`config.mk`:
```
export PLATFORM = asap7
export DESIGN_NAME = round_timer
export DESIGN_NICKNAME = d
export VERILOG_FILES = /design/src/rtl/round_timer.sv
export SDC_FILE = /design/constraint.sdc
export NUM_CORES = 1
export LEC_CHECK = 0
export BUFFER_PORTS_ARGS = -buffer_cell BUFx4_ASAP7_75t_R
export CAP_MARGIN = 40
export CORE_UTILIZATION = 40
export CORNER = TC
export DETAILED_ROUTE_END_ITERATION = 12
export PLACE_DENSITY = 0.59
export SLEW_MARGIN = 30
export SYNTH_ARGS = -nofsm -noshare
export SYNTH_HDL_FRONTEND = slang
export SYNTH_SLANG_ARGS = --single-unit
```
`constraint.sdc`:
```
# times in ps, capacitances in fF
create_clock -name masterclk -period 470 [get_ports masterclk]
set_input_delay 47 -clock masterclk [delete_from_list [all_inputs] [get_ports masterclk]]
set_output_delay 47 -clock masterclk [all_outputs]
set_load 2 [all_outputs]
```
`src/rtl/round_timer.sv`:
```
// Round countdown timer with hit scoring and a four-digit multiplexed
// seven-segment display (time_left on digits 0-1, score on digits 2-3).
module round_timer #(
    parameter int unsigned START_SECS = 10
) (
    input  logic       masterclk,
    input  logic       rst,
    input  logic       onehzclk,
    input  logic       fastclk,
    input  logic       start,
    input  logic       hit,
    output logic [6:0] time_left,
    output logic [6:0] score,
    output logic       expired,
    output logic [3:0] Anode_Activate,
    output logic [6:0] LED_out
);

    localparam logic [6:0] LP_START     = 7'(START_SECS);
    localparam logic [6:0] LP_SCORE_MAX = 7'd99;

    typedef enum logic [1:0] {
        ST_IDLE,
        ST_RUN,
        ST_EXPIRED
    } state_t;

    state_t      r_state;
    state_t      w_state_nxt;
    logic [6:0]  r_time_left;
    logic [6:0]  w_time_nxt;
    logic [6:0]  r_score;
    logic [6:0]  w_score_nxt;
    logic        r_expired;
    logic        r_onehz_prev;
    logic        r_fast_prev;
    logic        w_sec_tick;
    logic        w_refresh_tick;
    logic [1:0]  r_idx;
    logic [3:0]  r_anode;
    logic [6:0]  r_led;
    logic [3:0]  w_digit;
    logic [3:0]  w_anode_nxt;
    logic [6:0]  w_led_nxt;

    function automatic logic [3:0] bcd_ones(input logic [6:0] v);
        return 4'(v % 7'd10);
    endfunction

    function automatic logic [3:0] bcd_tens(input logic [6:0] v);
        return 4'(v / 7'd10);
    endfunction

    // Edge detectors track their inputs even during reset, so the first
    // cycle after release never sees a stale low "previous" value.
    always_ff @(posedge masterclk) begin
        r_onehz_prev <= onehzclk;
        r_fast_prev  <= fastclk;
    end

    assign w_sec_tick     = onehzclk & ~r_onehz_prev;
    assign w_refresh_tick = fastclk  & ~r_fast_prev;

    always_ff @(posedge masterclk) begin
        if (rst) begin
            r_state     <= ST_IDLE;
            r_time_left <= LP_START;
            r_score     <= '0;
            r_expired   <= 1'b0;
        end else begin
            r_state     <= w_state_nxt;
            r_time_left <= w_time_nxt;
            r_score     <= w_score_nxt;
            r_expired   <= (w_state_nxt == ST_EXPIRED);
        end
    end

    always_comb begin
        w_state_nxt = r_state;
        w_time_nxt  = r_time_left;
        w_score_nxt = r_score;
        case (r_state)
            ST_IDLE: begin
                w_time_nxt  = LP_START;
                w_score_nxt = '0;
                if (start) begin
                    w_state_nxt = ST_RUN;
                end
            end
            ST_RUN: begin
                // A hit takes precedence over a coincident second tick.
                if (hit) begin
                    w_time_nxt  = LP_START;
                    w_score_nxt = (r_score >= LP_SCORE_MAX) ? LP_SCORE_MAX : r_score + 7'd1;
                end else if (w_sec_tick) begin
                    if (r_time_left <= 7'd1) begin
                        w_time_nxt  = '0;
                        w_state_nxt = ST_EXPIRED;
                    end else begin
                        w_time_nxt = r_time_left - 7'd1;
                    end
                end
            end
            ST_EXPIRED: begin
                w_time_nxt = '0;
                if (start) begin
                    w_state_nxt = ST_RUN;
                    w_time_nxt  = LP_START;
                    w_score_nxt = '0;
                end
            end
            default: begin
                w_state_nxt = ST_IDLE;
                w_time_nxt  = LP_START;
                w_score_nxt = '0;
            end
        endcase
    end

    always_comb begin
        case (r_idx)
            2'd0:    w_digit = bcd_ones(r_time_left);
            2'd1:    w_digit = bcd_tens(r_time_left);
            2'd2:    w_digit = bcd_ones(r_score);
            default: w_digit = bcd_tens(r_score);
        endcase
    end

    always_comb begin
        case (r_idx)
            2'd0:    w_anode_nxt = 4'b1110;
            2'd1:    w_anode_nxt = 4'b1101;
            2'd2:    w_anode_nxt = 4'b1011;
            default: w_anode_nxt = 4'b0111;
        endcase
    end

    always_comb begin
        case (w_digit)
            4'd0:    w_led_nxt = 7'b0000001;
            4'd1:    w_led_nxt = 7'b1001111;
            4'd2:    w_led_nxt = 7'b0010010;
            4'd3:    w_led_nxt = 7'b0000110;
            4'd4:    w_led_nxt = 7'b1001100;
            4'd5:    w_led_nxt = 7'b0100100;
            4'd6:    w_led_nxt = 7'b0100000;
            4'd7:    w_led_nxt = 7'b0001111;
            4'd8:    w_led_nxt = 7'b0000000;
            4'd9:    w_led_nxt = 7'b0000100;
            default: w_led_nxt = 7'b1111111;
        endcase
    end

    // Display refreshes in every state; outputs lag index/values by one cycle.
    always_ff @(posedge masterclk) begin
        if (rst) begin
            r_idx   <= '0;
            r_anode <= '1;
            r_led   <= '1;
        end else begin
            r_idx   <= r_idx + {1'b0, w_refresh_tick};
            r_anode <= w_anode_nxt;
            r_led   <= w_led_nxt;
        end
    end

    assign time_left      = r_time_left;
    assign score          = r_score;
    assign expired        = r_expired;
    assign Anode_Activate = r_anode;
    assign LED_out        = r_led;

endmodule

```
Word level (Yosys, flattened, before mapping)

Memories as Yosys holds them, arrays and structs flattened. A register that Yosys moved wholly into a read port is not among the register bits.
Index checks and enable logic that the tools add are counted.

Flip-flop bits (word level): 25
Input bits: 6
Output and inout port bits: 26
Bits in latches: 0
Memories: 1
Word-level logic and storage cells: 50
ROM bits: 112
Memory bits (writable): 0

Multipliers: 0
Reduce and logical (&&, ||, !) cells: 4
Equal/unequal tests: 8
Multiplexer cells: 16
$lt $le $gt $ge: 2
Divide/modulo/power cells: 4
Bitwise logic cells: 4
Add/subtract/negate cells: 3
Shift operators: 0

Memory list:

| name            | depth | bits a word | read ports | clocked after Yosys merged registers in | wr ports | RTL line | source |
|---|---|---|---|---|---|---|---|
| (no name shown) | 16    | 7           | 1          | 1                                       | 0        | 139      | `case (w_digit)` |

Operators by type and width:

| cell                  | number |
|---|---|
| $mux W7               | 6 |
| $pmux W7 S2           | 2 |
| $pmux W4 S3           | 2 |
| $div A7 B4 Y7 const B | 2 |
| $mod A7 B4 Y7 const B | 2 |
| $mux W2               | 4 |
| $add A7 B1 Y7 const B | 1 |
| $ge A7 B7 Y1 const B  | 1 |
| $le A7 B1 Y1 const B  | 1 |
| $sub A7 B1 Y7 const B | 1 |
| $eq A2 B2 Y1 const B  | 3 |
| $eq A2 B1 Y1 const B  | 2 |
| $logic_not A2 Y1      | 2 |
| $mux W4               | 1 |
| $ne A2 B2 Y1 const B  | 2 |
| $pmux W2 S2           | 1 |
| $ne A3 B3 Y1 const B  | 1 |
| $add A2 B1 Y2         | 1 |
| $and A1 B1 Y1         | 2 |
| $not A1 Y1            | 2 |
| $reduce_and A2 Y1     | 1 |
| $reduce_or A2 Y1      | 1 |

Depth between registers and ports, before layout

Gate-level depths: netlist of the first run.

Depth after elaboration: 6
Gate-level depth with buffers: 13
Mapped depth without buffers: 9

Worst setup path after synthesis of the first run

Ideal clock, no wire load.

Path type: register to register
Start point: register r_idx[0]
End point: register r_led[0] (netlist: LED_out[0])
Library setup time: 19.4 ps
Buffers on the path: 2
Stages on the path, launching flop included: 12
Period minus slack after synthesis: 376.8 ps
Arrival: 357.4 ps
Slack: 93.2 ps
Required time: 450.6 ps
Cells stage by stage: DFFHQNx1 BUFx6f INVx4 BUFx12f OR4x2 AND2x2 AND2x2 AO222x2 AOI221x1 OA211x2 AND2x2 AO211x2

Word-level cells in the longest chain between the ends: 2
Elaborated cells on any way between the ends: 4
Those cells by class: 2 x eq/ne; 1 x mux; 1 x reduce/logical

Ends and longest elaborated chain:

| element                                    | RTL line | source |
|---|---|---|
| start, declared                            | 39       | `logic [1:0] r_idx;` |
| start signal, assigned                     | 161      | `r_idx <= r_idx + {1'b0, w_refresh_tick};` |
| $eq A2 B2 Y1, or another cell as far along | 121      | `case (r_idx)` |
| $pmux W4 S3 *                              | 121      |  |
| end, declared                              | 41       | `logic [6:0] r_led;` |

Mark *: on every way between the ends. The rest lies on a longest branch, timed or not.
A chain may end at the register's enable or synchronous reset.

Worst setup path in the final report of the first run

Start point: register r_idx[0]
End point: register r_led[3] (netlist: LED_out[3])

Same word-level chain as after synthesis.

==> results of run 1 <==
[worst register-to-register path: cells and delay by family (launching register included)]
kind / cells / stage delay [ps]
AO/OA/AOI/OAI: 3 / 159
flip-flops: 1 / 67
AND/OR/NAND/NOR: 5 / 147
buffers and inverters: 1 / 49
[metal layers]
layer,up-vias,wire length (um),share of wire (%),GRT usage [%]
M4,26,56,6.5,1.68
M2,1731,334,39,15.6
M5,0,20,2.3,1.71
M6,0,0,0,0
M1,1282,-,-,-
M3,160,450,52,15.5
M7,-,0,0,0
[per-stage QoR]
step	cell area [sq um]	total power, mW	cells
final	44.4	0.194	436
after global placement	43.6	0.147	427
after CTS	44.4	0.196	436
after detailed placement	43.6	0.147	427
after global routing	44.4	0.201	436
after floorplan	40.5	0.139	344
[registers in the layout, summed over array words and instances (netlist names)]
register and flops:
r_fast_prev 1, time_left 7, LED_out 7, r_onehz_prev 1, r_state 1, expired 1
r_idx 2, score 7, Anode_Activate 4
[area by class of cell]
| cell class | instances | share of cell area [%] |
|---|---|---|
| clock buffers | 8 | 1.61 |
| inverters | 36 | 4.01 |
| multi-input cells | 254 | 61.4 |
| flip-flops and latches | 31 | 20.4 |
| well taps | 72 | 4.73 |
| repair buffers | 35 | 7.88 |
[power by group through the flow]
stage / clock [mW] / combinational [mW] / sequential, mW
floorplan: 0 / 0.0500 / 0.0888
global placement: 0 / 0.0575 / 0.0893
detailed placement: 0 / 0.0575 / 0.0894
CTS: 0.0522 / 0.0578 / 0.0860
global route: 0.0541 / 0.0605 / 0.0862
finish: 0.0509 / 0.0575 / 0.0860
[kinds of logic after synthesis]
kind of cell,count (synthesis),share of synthesized area [%]
XOR/XNOR,8,3.21
AND/OR/NAND/NOR,138,31.7
flip-flops,31,22.3
buffers and inverters,59,10.3
AO/OA/AOI/OAI,108,32.5
[timing repair]
| item | CTS | global route |
|---|---|---|
| hold buffers | 1 | 0 |
| endpoints found under the hold margin | 1 | 0 |
| setup buffers | 0 | 0 |
[synth_stat cells, types with 3 or more instances]
master and instances:
AO22x1_ASAP7_75t_R 6, NOR2x1_ASAP7_75t_R 9, BUFx3_ASAP7_75t_R 7, INVx2_ASAP7_75t_R 6, AND2x2_ASAP7_75t_R 29, NAND2x1_ASAP7_75t_R 18, AOI211x1_ASAP7_75t_R 3, AO21x1_ASAP7_75t_R 36
AND3x1_ASAP7_75t_R 22, OA211x2_ASAP7_75t_R 11, XNOR2x2_ASAP7_75t_R 6, AO221x1_ASAP7_75t_R 8, AND4x1_ASAP7_75t_R 11, NOR3x1_ASAP7_75t_R 3, OA21x2_ASAP7_75t_R 10, OR4x1_ASAP7_75t_R 9
AOI21x1_ASAP7_75t_R 6, BUFx2_ASAP7_75t_R 10, AO32x1_ASAP7_75t_R 5, AO211x2_ASAP7_75t_R 5, DFFHQNx1_ASAP7_75t_R 31, INVx1_ASAP7_75t_R 27, OR3x1_ASAP7_75t_R 21, OR2x2_ASAP7_75t_R 10
OAI21x1_ASAP7_75t_R 6
[worst paths after layout]
check	start	endpoint	slack, ps	cells after the start
worst min register to register	time_left[6]	time_left[6]	68	2
worst max register to register	r_idx[0]	LED_out[3]	49	9
worst min-delay path	fastclk	r_fast_prev	5	1
worst max-delay path	r_idx[0]	LED_out[3]	49	9
[placed cells by master, fill, tap and decap left out, types with 8 or more instances in the layout]
cell	count
DFFHQNx1_ASAP7_75t_R	31
AO221x1_ASAP7_75t_R	8
AND3x1_ASAP7_75t_R	22
INVx1_ASAP7_75t_R	27
NOR2x1_ASAP7_75t_R	9
NAND2x1_ASAP7_75t_R	18
BUFx4_ASAP7_75t_R	31
OR2x2_ASAP7_75t_R	10
OR3x1_ASAP7_75t_R	21
OR4x1_ASAP7_75t_R	9
BUFx2_ASAP7_75t_R	8
AND4x1_ASAP7_75t_R	11
AO21x1_ASAP7_75t_R	36
OA211x2_ASAP7_75t_R	11
OA21x2_ASAP7_75t_R	10
AND2x2_ASAP7_75t_R	29
==> Flow_metrics.wiki, run 1 <==
{| class="wikitable"
! Metric !! Value
|-
| Post-synth top area cell || DFFHQNx1_ASAP7_75t_R
|-
| Area occupied by multi-input gates || 27.3 sq um
|-
| Final core utilization || 45.7%
|-
| Clock network fraction of total power || 26.2%
|-
| Peak per-stage delay on the critical path || 67 ps
|-
| Static leakage power || 44.9 nW
|-
| Gates resized, CTS repair || 0
|-
| WL per Instance || 1.97 um
|-
| Flop and latch count out of synthesis || 31
|-
| Total vias in the final route || 3199
|-
| Half-perimeter wire length of the detailed placement result || 652 um
|-
| GRT Total Usage || 7.18%
|-
| Startpoint types || register
|-
| Unrepaired setup endpoints after global routing || false
|-
| Number of unique standard cell types used by synthesis || 44
|-
| Arrival @ worst endpoint || 472 ps
|-
| Max-Cap Viols || 0
|-
| Number of CTS-inserted buffers || 5
|-
| Syn. warnings || 1
|-
| Largest cells by area after synthesis || DFFHQNx1_ASAP7_75t_R (22%), AO21x1_ASAP7_75t_R (7.8%), AND2x2_ASAP7_75t_R (6.3%)
|-
| Final worst path period need || 421 ps
|-
| Family of cells with the greatest summed delay on the critical path || compound AO/OA/AOI/OAI gates
|-
| Core Box Area || 97.1 sq um
|-
| Maximum achievable frequency || 2.37 GHz
|-
| Run status || completed
|-
| Die Y-Extent || 12.1 um
|-
| Switching share of total power || 30.4%
|-
| Total Die Area || 145 sq um
|-
| First-pass GRT wire length || 1.40 mm
|-
| Number of optimization iterations in the first detailed-route pass || 4
|-
| Power dissipated by switching net loads || 59.1 uW
|-
| Max IR drop VDD || 1.42 mV
|-
| Clock tree buffer depth || 2
|-
| FF+latch area || 9.04 sq um
|-
| Maximum fanout along the worst path || 27
|-
| Share of layout cells above drive strength 1 || 37.4%
|-
| Worst-skew pair later-pin latency || 52 ps
|-
| Worst slew margin || 71.1%
|-
| Worst Hold Slack || 4.90 ps
|-
| Final-report hold violation count || 0
|-
| Total of fill cells in the finished design || 531
|-
| Data required, critical path || 520 ps
|-
| CP endpoint kind || register
|-
| Total negative slack || 0 ps
|-
| Share of the yosys chip area belonging to registers || 22.3%
|-
| Post-route DRC || 0
|-
| Worst Setup Slack, final || 48.7 ps
|-
| Average cell area after synthesis || 0.118 sq um
|-
| Path type of the worst min-delay path || in -> reg
|-
| Number of diodes added for antenna fixing || 0
|-
| Final count of pins violating max slew || 0
|-
| Critical path class || reg -> reg
|-
| Number of buffers and inverters on the critical path || 1
|-
| Transition at the pin with the smallest max-transition slack || 92.6 ps
|-
| Total global routing overflow || 0
|-
| Post-synth top area share || 22.3%
|-
| Final setup fails || 0
|-
| Tcrit/Tclk final || 89.6%
|-
| Vias in the first global route || 2944
|-
| Drt first-iter violations || 66
|-
| Mapped Cells || 344
|-
| Clock slew at the register clock pins of the worst setup and hold paths || 27 ps
|-
| Cell chosen for the clock root || BUFx2_ASAP7_75t_R
|-
| Floorplan row count || 36
|-
| Antenna Nets Post-Route || 0
|-
| Setup skew after layout || 3.81 ps
|-
| Starting density of the core || 41.7%
|-
| P&R area growth vs syn || 9.69%
|-
| Via/cell ratio || 7.34
|-
| TritonCTS clock tree || built
|-
| Combinational cell fraction of total power || 29.6%
|-
| Cell Chain, Critical Path || BUFx3, AO211x2, AND4x1, AND2x2, OR3x1, AOI221x1, OA211x2, AND3x1, OR4x1
|-
| Power density normalized to cell area || 4380 nW/um^2
|-
| Async set-or-reset flop fraction in the synthesized netlist || 0%
|-
| Relative contribution of sequential cells to total power || 44.2%
|-
| Number of I/O port buffers || 31
|-
| Post-synthesis instance area || 40.5 sq um
|-
| Largest net degree at the start of global routing || 31
|-
| I/O pin total || 32
|-
| Width of the die || 12.1 um
|-
| Slowest-stage cell, CP || DFFHQNx1_ASAP7_75t_R
|-
| Sinks on the clock net || 31
|-
| Commonest register cell after synthesis || DFFHQNx1_ASAP7_75t_R
|-
| H-tree depth reported by CTS || 2
|-
| Weighted congestion reported at the end of routability-driven placement || 0.576
|-
| Net count after synthesis || 350
|-
| Worst setup timing slack at the placement stage || 52.5 ps
|-
| Routed wire length || 861 um
|-
| # nets final || 369
|-
| Cell internal power dissipation || 135 uW
|}
(Power assumes the default switching activity.)
==> run 2, diff against run 1 <==
--- a/config.mk
+++ b/config.mk
@@ -7,7 +7,7 @@
 export LEC_CHECK = 0
 export BUFFER_PORTS_ARGS = -buffer_cell BUFx4_ASAP7_75t_R
 export CAP_MARGIN = 40
-export CORE_UTILIZATION = 40
+export CORE_UTILIZATION = 30
 export CORNER = TC
 export DETAILED_ROUTE_END_ITERATION = 12
 export PLACE_DENSITY = 0.59
==> Flow_metrics.wiki, run 2 (synthesis results as in run 1) <==
{| class="wikitable"
! Metric !! Value
|-
| Run status || completed
|-
| Largest net degree at the start of global routing || 31
|-
| Setup skew after layout || 2.96 ps
|-
| Clock tree buffer depth || 2
|-
| Starting density of the core || 30.9%
|-
| Maximum achievable frequency || 2.37 GHz
|-
| Number of diodes added for antenna fixing || 0
|-
| M4 capacity usage during global routing || 2.43%
|-
| Depth of the worst hold-timing path || 2
|-
| Floorplan row count || 42
|-
| Standard cell area after detailed placement || 44.0 sq um
|-
| Path type of the worst min-delay path || in -> reg
|-
| Most used cells in the layout excluding fill and tap cells || AO21x1_ASAP7_75t_R (36), BUFx4_ASAP7_75t_R (36), DFFHQNx1_ASAP7_75t_R (31), AND2x2_ASAP7_75t_R (29), INVx1_ASAP7_75t_R (27)
|-
| Most heavily used metal layer in global routing || M2
|-
| WL per Instance || 1.98 um
|-
| Routed wire length || 891 um
|-
| Post-route DRC || 0
|-
| Worst reg2reg startpoint || r_idx[1]
|-
| Max IR drop VDD || 1.33 mV
|-
| Number of cells in the design after placement || 440
|-
| P&R area growth vs syn || 11.2%
|-
| Static leakage power || 45.3 nW
|-
| Final core utilization || 34.3%
|-
| CP endpoint kind || register
|-
| Count of buffers added by post-CTS timing repair for setup || 0
|-
| Drt first-iter violations || 75
|-
| Clock slew at the register clock pins of the worst setup and hold paths || 20 ps
|-
| Number of CTS-inserted buffers || 5
|-
| Total vias in the final route || 3168
|-
| Design area || 45.0 sq um
|-
| Cell Count, Final, Fillers Out || 450
|-
| Critical path class || reg -> reg
|-
| Worst slew margin || 71.3%
|-
| DR WL M4 || 88 um
|-
| M2 Wirelength || 355 um
|-
| Number of optimization iterations in the first detailed-route pass || 4
|-
| Total global routing overflow || 0
|-
| Die Y-Extent || 13.6 um
|-
| Tcrit/Tclk final || 89.7%
|-
| Worst-skew pair later-pin latency || 55 ps
|-
| Data required, critical path || 520 ps
|-
| Max-Cap Viols || 0
|-
| Worst Hold Slack || 17.7 ps
|-
| Arrival @ worst endpoint || 471 ps
|-
| Weighted congestion reported at the end of routability-driven placement || 0.547
|-
| Power density normalized to cell area || 4440 nW/um^2
|-
| Hold endpoint || r_onehz_prev
|-
| Endpoint of the worst register-to-register path || LED_out[3]
|-
| # nets final || 371
|-
| M3 layer wire length in the routed design || 426 um
|-
| Maximum fanout along the worst path || 27
|-
| Unrepaired setup endpoints after global routing || false
|-
| GRT Total Usage || 5.96%
|-
| Routing usage on M2 || 13.6%
|-
| Final-report hold violation count || 0
|-
| Final count of pins violating max slew || 0
|-
| Hold path startpoint || onehzclk
|-
| Width of the die || 13.6 um
|-
| Register-to-register setup slack || 49 ps
|-
| Share of layout cells above drive strength 1 || 37.7%
|-
| Startpoint types || register
|-
| Transition at the pin with the smallest max-transition slack || 91.9 ps
|-
| Total negative slack || 0 ps
|-
| Via/cell ratio || 7.04
|-
| Cell chosen for the clock root || BUFx4_ASAP7_75t_R
|-
| First-pass GRT wire length || 1.43 mm
|-
| Antenna Nets Post-Route || 0
|-
| I/O pin total || 32
|-
| Number of I/O port buffers || 31
|-
| Final setup fails || 0
|-
| TritonCTS clock tree || built
|-
| M3 track utilization from global routing || 11.7%
|-
| Half-perimeter wire length of the detailed placement result || 681 um
|-
| Total Die Area || 185 sq um
|-
| Vias in the first global route || 2935
|-
| R2R depth || 9
|-
| Final worst path period need || 421 ps
|-
| Core Box Area || 131 sq um
|-
| H-tree depth reported by CTS || 2
|-
| Sinks on the clock net || 31
|}
-- run 2: repair_timing --
item,4_1_cts,5_1_grt
hold endpoints to repair,1,1
hold buffers,1,1
gates resized for setup,0,0
-- run 2: layout make-up --
type | instances | area (sq um)
timing repair buffer | 37 | 3.66
tap | 84 | 2.45
multi-input combinational | 254 | 27.3
fill | 629 | 86.1
clock buffer | 8 | 0.816
sequential | 31 | 9.04
inverter | 36 | 1.78
-- run 2: metrics by stage --
stage          total power, mW  setup slack (ps)
3_5_place_dp             0.147              54.0
4_1_cts                  0.201              53.1
5_1_grt                  0.208              35.9
6_report                 0.200              48.5
2_1_floorplan            0.139              93.2
3_3_place_gp             0.146              55.4
-- run 2: report_power, final --
part / switching [mW] / internal [mW]
clock network: 0.0267 / 0.0290
registers: 0.00215 / 0.0842
logic: 0.0300 / 0.0276
-- run 2: critical path, stage by stage, from the launching register on --
cell and delay, ps:
DFFHQNx1_ASAP7_75t_R 64, BUFx3_ASAP7_75t_R 45, OA211x2_ASAP7_75t_R 53, OR4x1_ASAP7_75t_R 42
OA221x2_ASAP7_75t_R 33, AO221x1_ASAP7_75t_R 35, XNOR2x1_ASAP7_75t_R 25, OAI21x1_ASAP7_75t_R 46
NOR3x1_ASAP7_75t_R 24, OR4x1_ASAP7_75t_R 39
-- run 2: worst max path at each step --
| stage | startpoint | cells after the start | to | slack [ps] |
|---|---|---|---|---|
| after floorplan | r_idx[0] | 11 | LED_out[0] | 93 |
| after global placement | r_idx[1] | 9 | LED_out[5] | 55 |
| after detailed placement | r_idx[1] | 9 | LED_out[5] | 54 |
| after CTS | r_idx[0] | 9 | LED_out[1] | 53 |
| after global routing | r_idx[0] | 9 | LED_out[1] | 36 |
| final | r_idx[1] | 9 | LED_out[3] | 49 |
-- run 2: layer usage --
layer  share of wire [%]  vias up
M7                     0        -
M2                    40     1684
M1                     -     1286
M6                     0        0
M5                   2.2        0
M4                   9.9       31
M3                    48      167
==> run 3, diff against run 2 <==
--- a/config.mk
+++ b/config.mk
@@ -7,10 +7,11 @@
 export LEC_CHECK = 0
 export BUFFER_PORTS_ARGS = -buffer_cell BUFx4_ASAP7_75t_R
 export CAP_MARGIN = 40
-export CORE_UTILIZATION = 30
+export CORE_UTILIZATION = 65
 export CORNER = TC
+export CTS_CLUSTER_SIZE = 14
 export DETAILED_ROUTE_END_ITERATION = 12
-export PLACE_DENSITY = 0.59
+export PLACE_DENSITY = 0.95
 export SLEW_MARGIN = 30
 export SYNTH_ARGS = -nofsm -noshare
 export SYNTH_HDL_FRONTEND = slang
==> constraint.sdc (replaced) <==
# times in ps, capacitances in fF
create_clock -name masterclk -period 500 [get_ports masterclk]
set_input_delay 50 -clock masterclk [delete_from_list [all_inputs] [get_ports masterclk]]
set_output_delay 50 -clock masterclk [all_outputs]
set_load 2 [all_outputs]
==> Flow_metrics.wiki, run 3 (synthesis results as in run 1) <==
{| class="wikitable"
! Metric !! Value
|-
| Max IR drop VDD || 1.91 mV
|-
| # nets final || 368
|-
| Antenna Nets Post-Route || 0
|-
| Width of the die || 9.89 um
|-
| Vias in the first global route || 3013
|-
| Final count of pins violating max slew || 0
|-
| Startpoint types || register
|-
| Weighted congestion reported at the end of routability-driven placement || 0.584
|-
| Tcrit/Tclk final || 86.7%
|-
| FF+latch area || 9.04 sq um
|-
| Family of cells with the greatest summed delay on the critical path || compound AO/OA/AOI/OAI gates
|-
| Register-to-register setup slack || 66 ps
|-
| Number of cells in the design after placement || 410
|-
| Power dissipated by switching net loads || 58.6 uW
|-
| H-tree depth reported by CTS || 2
|-
| Number of I/O port buffers || 31
|-
| Drt first-iter violations || 97
|-
| DR WL M4 || 93 um
|-
| Maximum fanout along the worst path || 24
|-
| WL per Instance || 2.02 um
|-
| First-pass GRT wire length || 1.38 mm
|-
| Total of fill cells in the finished design || 294
|-
| Clock network fraction of total power || 32.4%
|-
| Share of layout cells above drive strength 1 || 37.2%
|-
| Floorplan row count || 28
|-
| Area occupied by multi-input gates || 27.3 sq um
|-
| GRT Total Usage || 10.6%
|-
| Most used cells in the layout excluding fill and tap cells || AO21x1_ASAP7_75t_R (36), DFFHQNx1_ASAP7_75t_R (31), BUFx4_ASAP7_75t_R (31), AND2x2_ASAP7_75t_R (29), INVx1_ASAP7_75t_R (27)
|-
| Relative contribution of sequential cells to total power || 40.5%
|-
| Transition at the pin with the smallest max-transition slack || 93.4 ps
|-
| Path type of the worst min-delay path || in -> reg
|-
| Final worst path period need || 434 ps
|-
| Slowest-stage cell, CP || DFFHQNx1_ASAP7_75t_R
|-
| Power density normalized to cell area || 4540 nW/um^2
|-
| Number of buffers and inverters on the critical path || 1
|-
| Total vias in the final route || 3286
|-
| Number of diodes added for antenna fixing || 0
|-
| Unrepaired setup endpoints after global routing || false
|-
| Die Y-Extent || 9.89 um
|-
| Sinks on the clock net || 31
|-
| Cell Count, Final, Fillers Out || 419
|-
| Number of optimization iterations in the first detailed-route pass || 4
|-
| Count of buffers added by post-CTS timing repair for setup || 0
|-
| Critical path class || reg -> reg
|-
| Half-perimeter wire length of the detailed placement result || 636 um
|-
| Switching share of total power || 29.3%
|-
| Cell chosen for the clock root || BUFx2_ASAP7_75t_R
|-
| Total negative slack || 0 ps
|-
| Peak per-stage delay on the critical path || 78 ps
|-
| Static leakage power || 45.3 nW
|-
| I/O pin total || 32
|-
| Worst slew margin || 70.8%
|-
| Most common cell after layout, fill and taps aside || AO21x1_ASAP7_75t_R
|-
| Data required, critical path || 541 ps
|-
| Standard cell area after detailed placement || 43.0 sq um
|-
| Largest net degree at the start of global routing || 31
|-
| Number of CTS-inserted buffers || 5
|-
| Design area || 44.1 sq um
|-
| Cell internal power dissipation || 142 uW
|-
| Via/cell ratio || 7.84
|-
| Maximum achievable frequency || 2.31 GHz
|-
| TritonCTS clock tree || built
|-
| Clock slew at the register clock pins of the worst setup and hold paths || 32 ps
|-
| Arrival @ worst endpoint || 475 ps
|-
| Post-route DRC || 0
|-
| M3 layer wire length in the routed design || 461 um
|-
| Max-Cap Viols || 0
|-
| Total Die Area || 97.8 sq um
|-
| P&R area growth vs syn || 9.12%
|-
| Starting density of the core || 68.3%
|-
| CP endpoint kind || register
|-
| Routed wire length || 846 um
|-
| Core Box Area || 59.2 sq um
|-
| Cell Chain, Critical Path || BUFx3, OA211x2, OR4x1, OA221x2, AO221x1, XNOR2x1, OAI21x1, XOR2x2, OA22x2
|-
| Worst-skew pair later-pin latency || 52 ps
|-
| Clock tree buffer depth || 2
|-
| Setup skew after layout || 3.84 ps
|-
| Run status || completed
|-
| Final-report hold violation count || 0
|-
| Total global routing overflow || 0
|-
| Final setup fails || 0
|-
| M2 Wirelength || 269 um
|-
| Combinational cell fraction of total power || 27.1%
|}
-- run 3: layout make-up --
type / count / area share (%)
sequential: 31 / 20.5
clock buffer: 8 / 2.34
inverter: 36 / 4.03
timing repair buffer: 34 / 7.73
tap: 56 / 3.70
multi-input combinational: 254 / 61.7
-- run 3: per-stage QoR --
step | hold WS, ps | setup WS, ps | utilization [%] | total power, mW
6_report | 4.59 | 66.4 | 74.6 | 0.200
5_1_grt | 0.948 | 58.7 | 74.6 | 0.205
4_1_cts | 2.74 | 71.7 | 74.5 | 0.200
3_5_place_dp | 64.5 | 73.9 | 72.7 | 0.138
3_3_place_gp | 64.4 | 83.4 | 72.7 | 0.137
2_1_floorplan | 39.4 | 123 | - | 0.130
-- run 3: worst register-to-register path: cells and delay by family, from the launching register on --
kind	cells	stage delay, ps
AO/OA/AOI/OAI	5	192
AND/OR/NAND/NOR	1	43
XOR/XNOR	2	61
buffers and inverters	1	48
flip-flops	1	78
-- run 3: power by group through the flow --
stage / clock [mW] / sequential, mW / combinational, mW
2_1_floorplan: 0 / 0.0834 / 0.0470
3_3_place_gp: 0 / 0.0843 / 0.0528
3_5_place_dp: 0 / 0.0844 / 0.0538
4_1_cts: 0.0652 / 0.0812 / 0.0539
5_1_grt: 0.0674 / 0.0814 / 0.0566
6_report: 0.0649 / 0.0812 / 0.0543
-- run 3: repair_timing --
| item | CTS | global route |
|---|---|---|
| hold buffers | 0 | 1 |
| endpoints found under the hold margin | 0 | 1 |
| gates resized for setup | 0 | 0 |
-- run 3: final timing paths --
path / startpoint / endpoint / depth (start not counted)
worst min-delay path: fastclk / r_fast_prev / 1
worst max register to register: r_idx[1] / LED_out[5] / 9
worst min register to register: time_left[6] / time_left[6] / 2
worst max-delay path: r_idx[1] / LED_out[5] / 9
-- run 3: routing by layer --
layer	up-vias	part of all wire, %	global-route usage [%]
M4	26	11	2.85
M7	-	0	0
M6	0	0	0
M3	238	54	23.9
M1	1280	-	-
M5	0	2.6	2.50
M2	1742	32	21.7
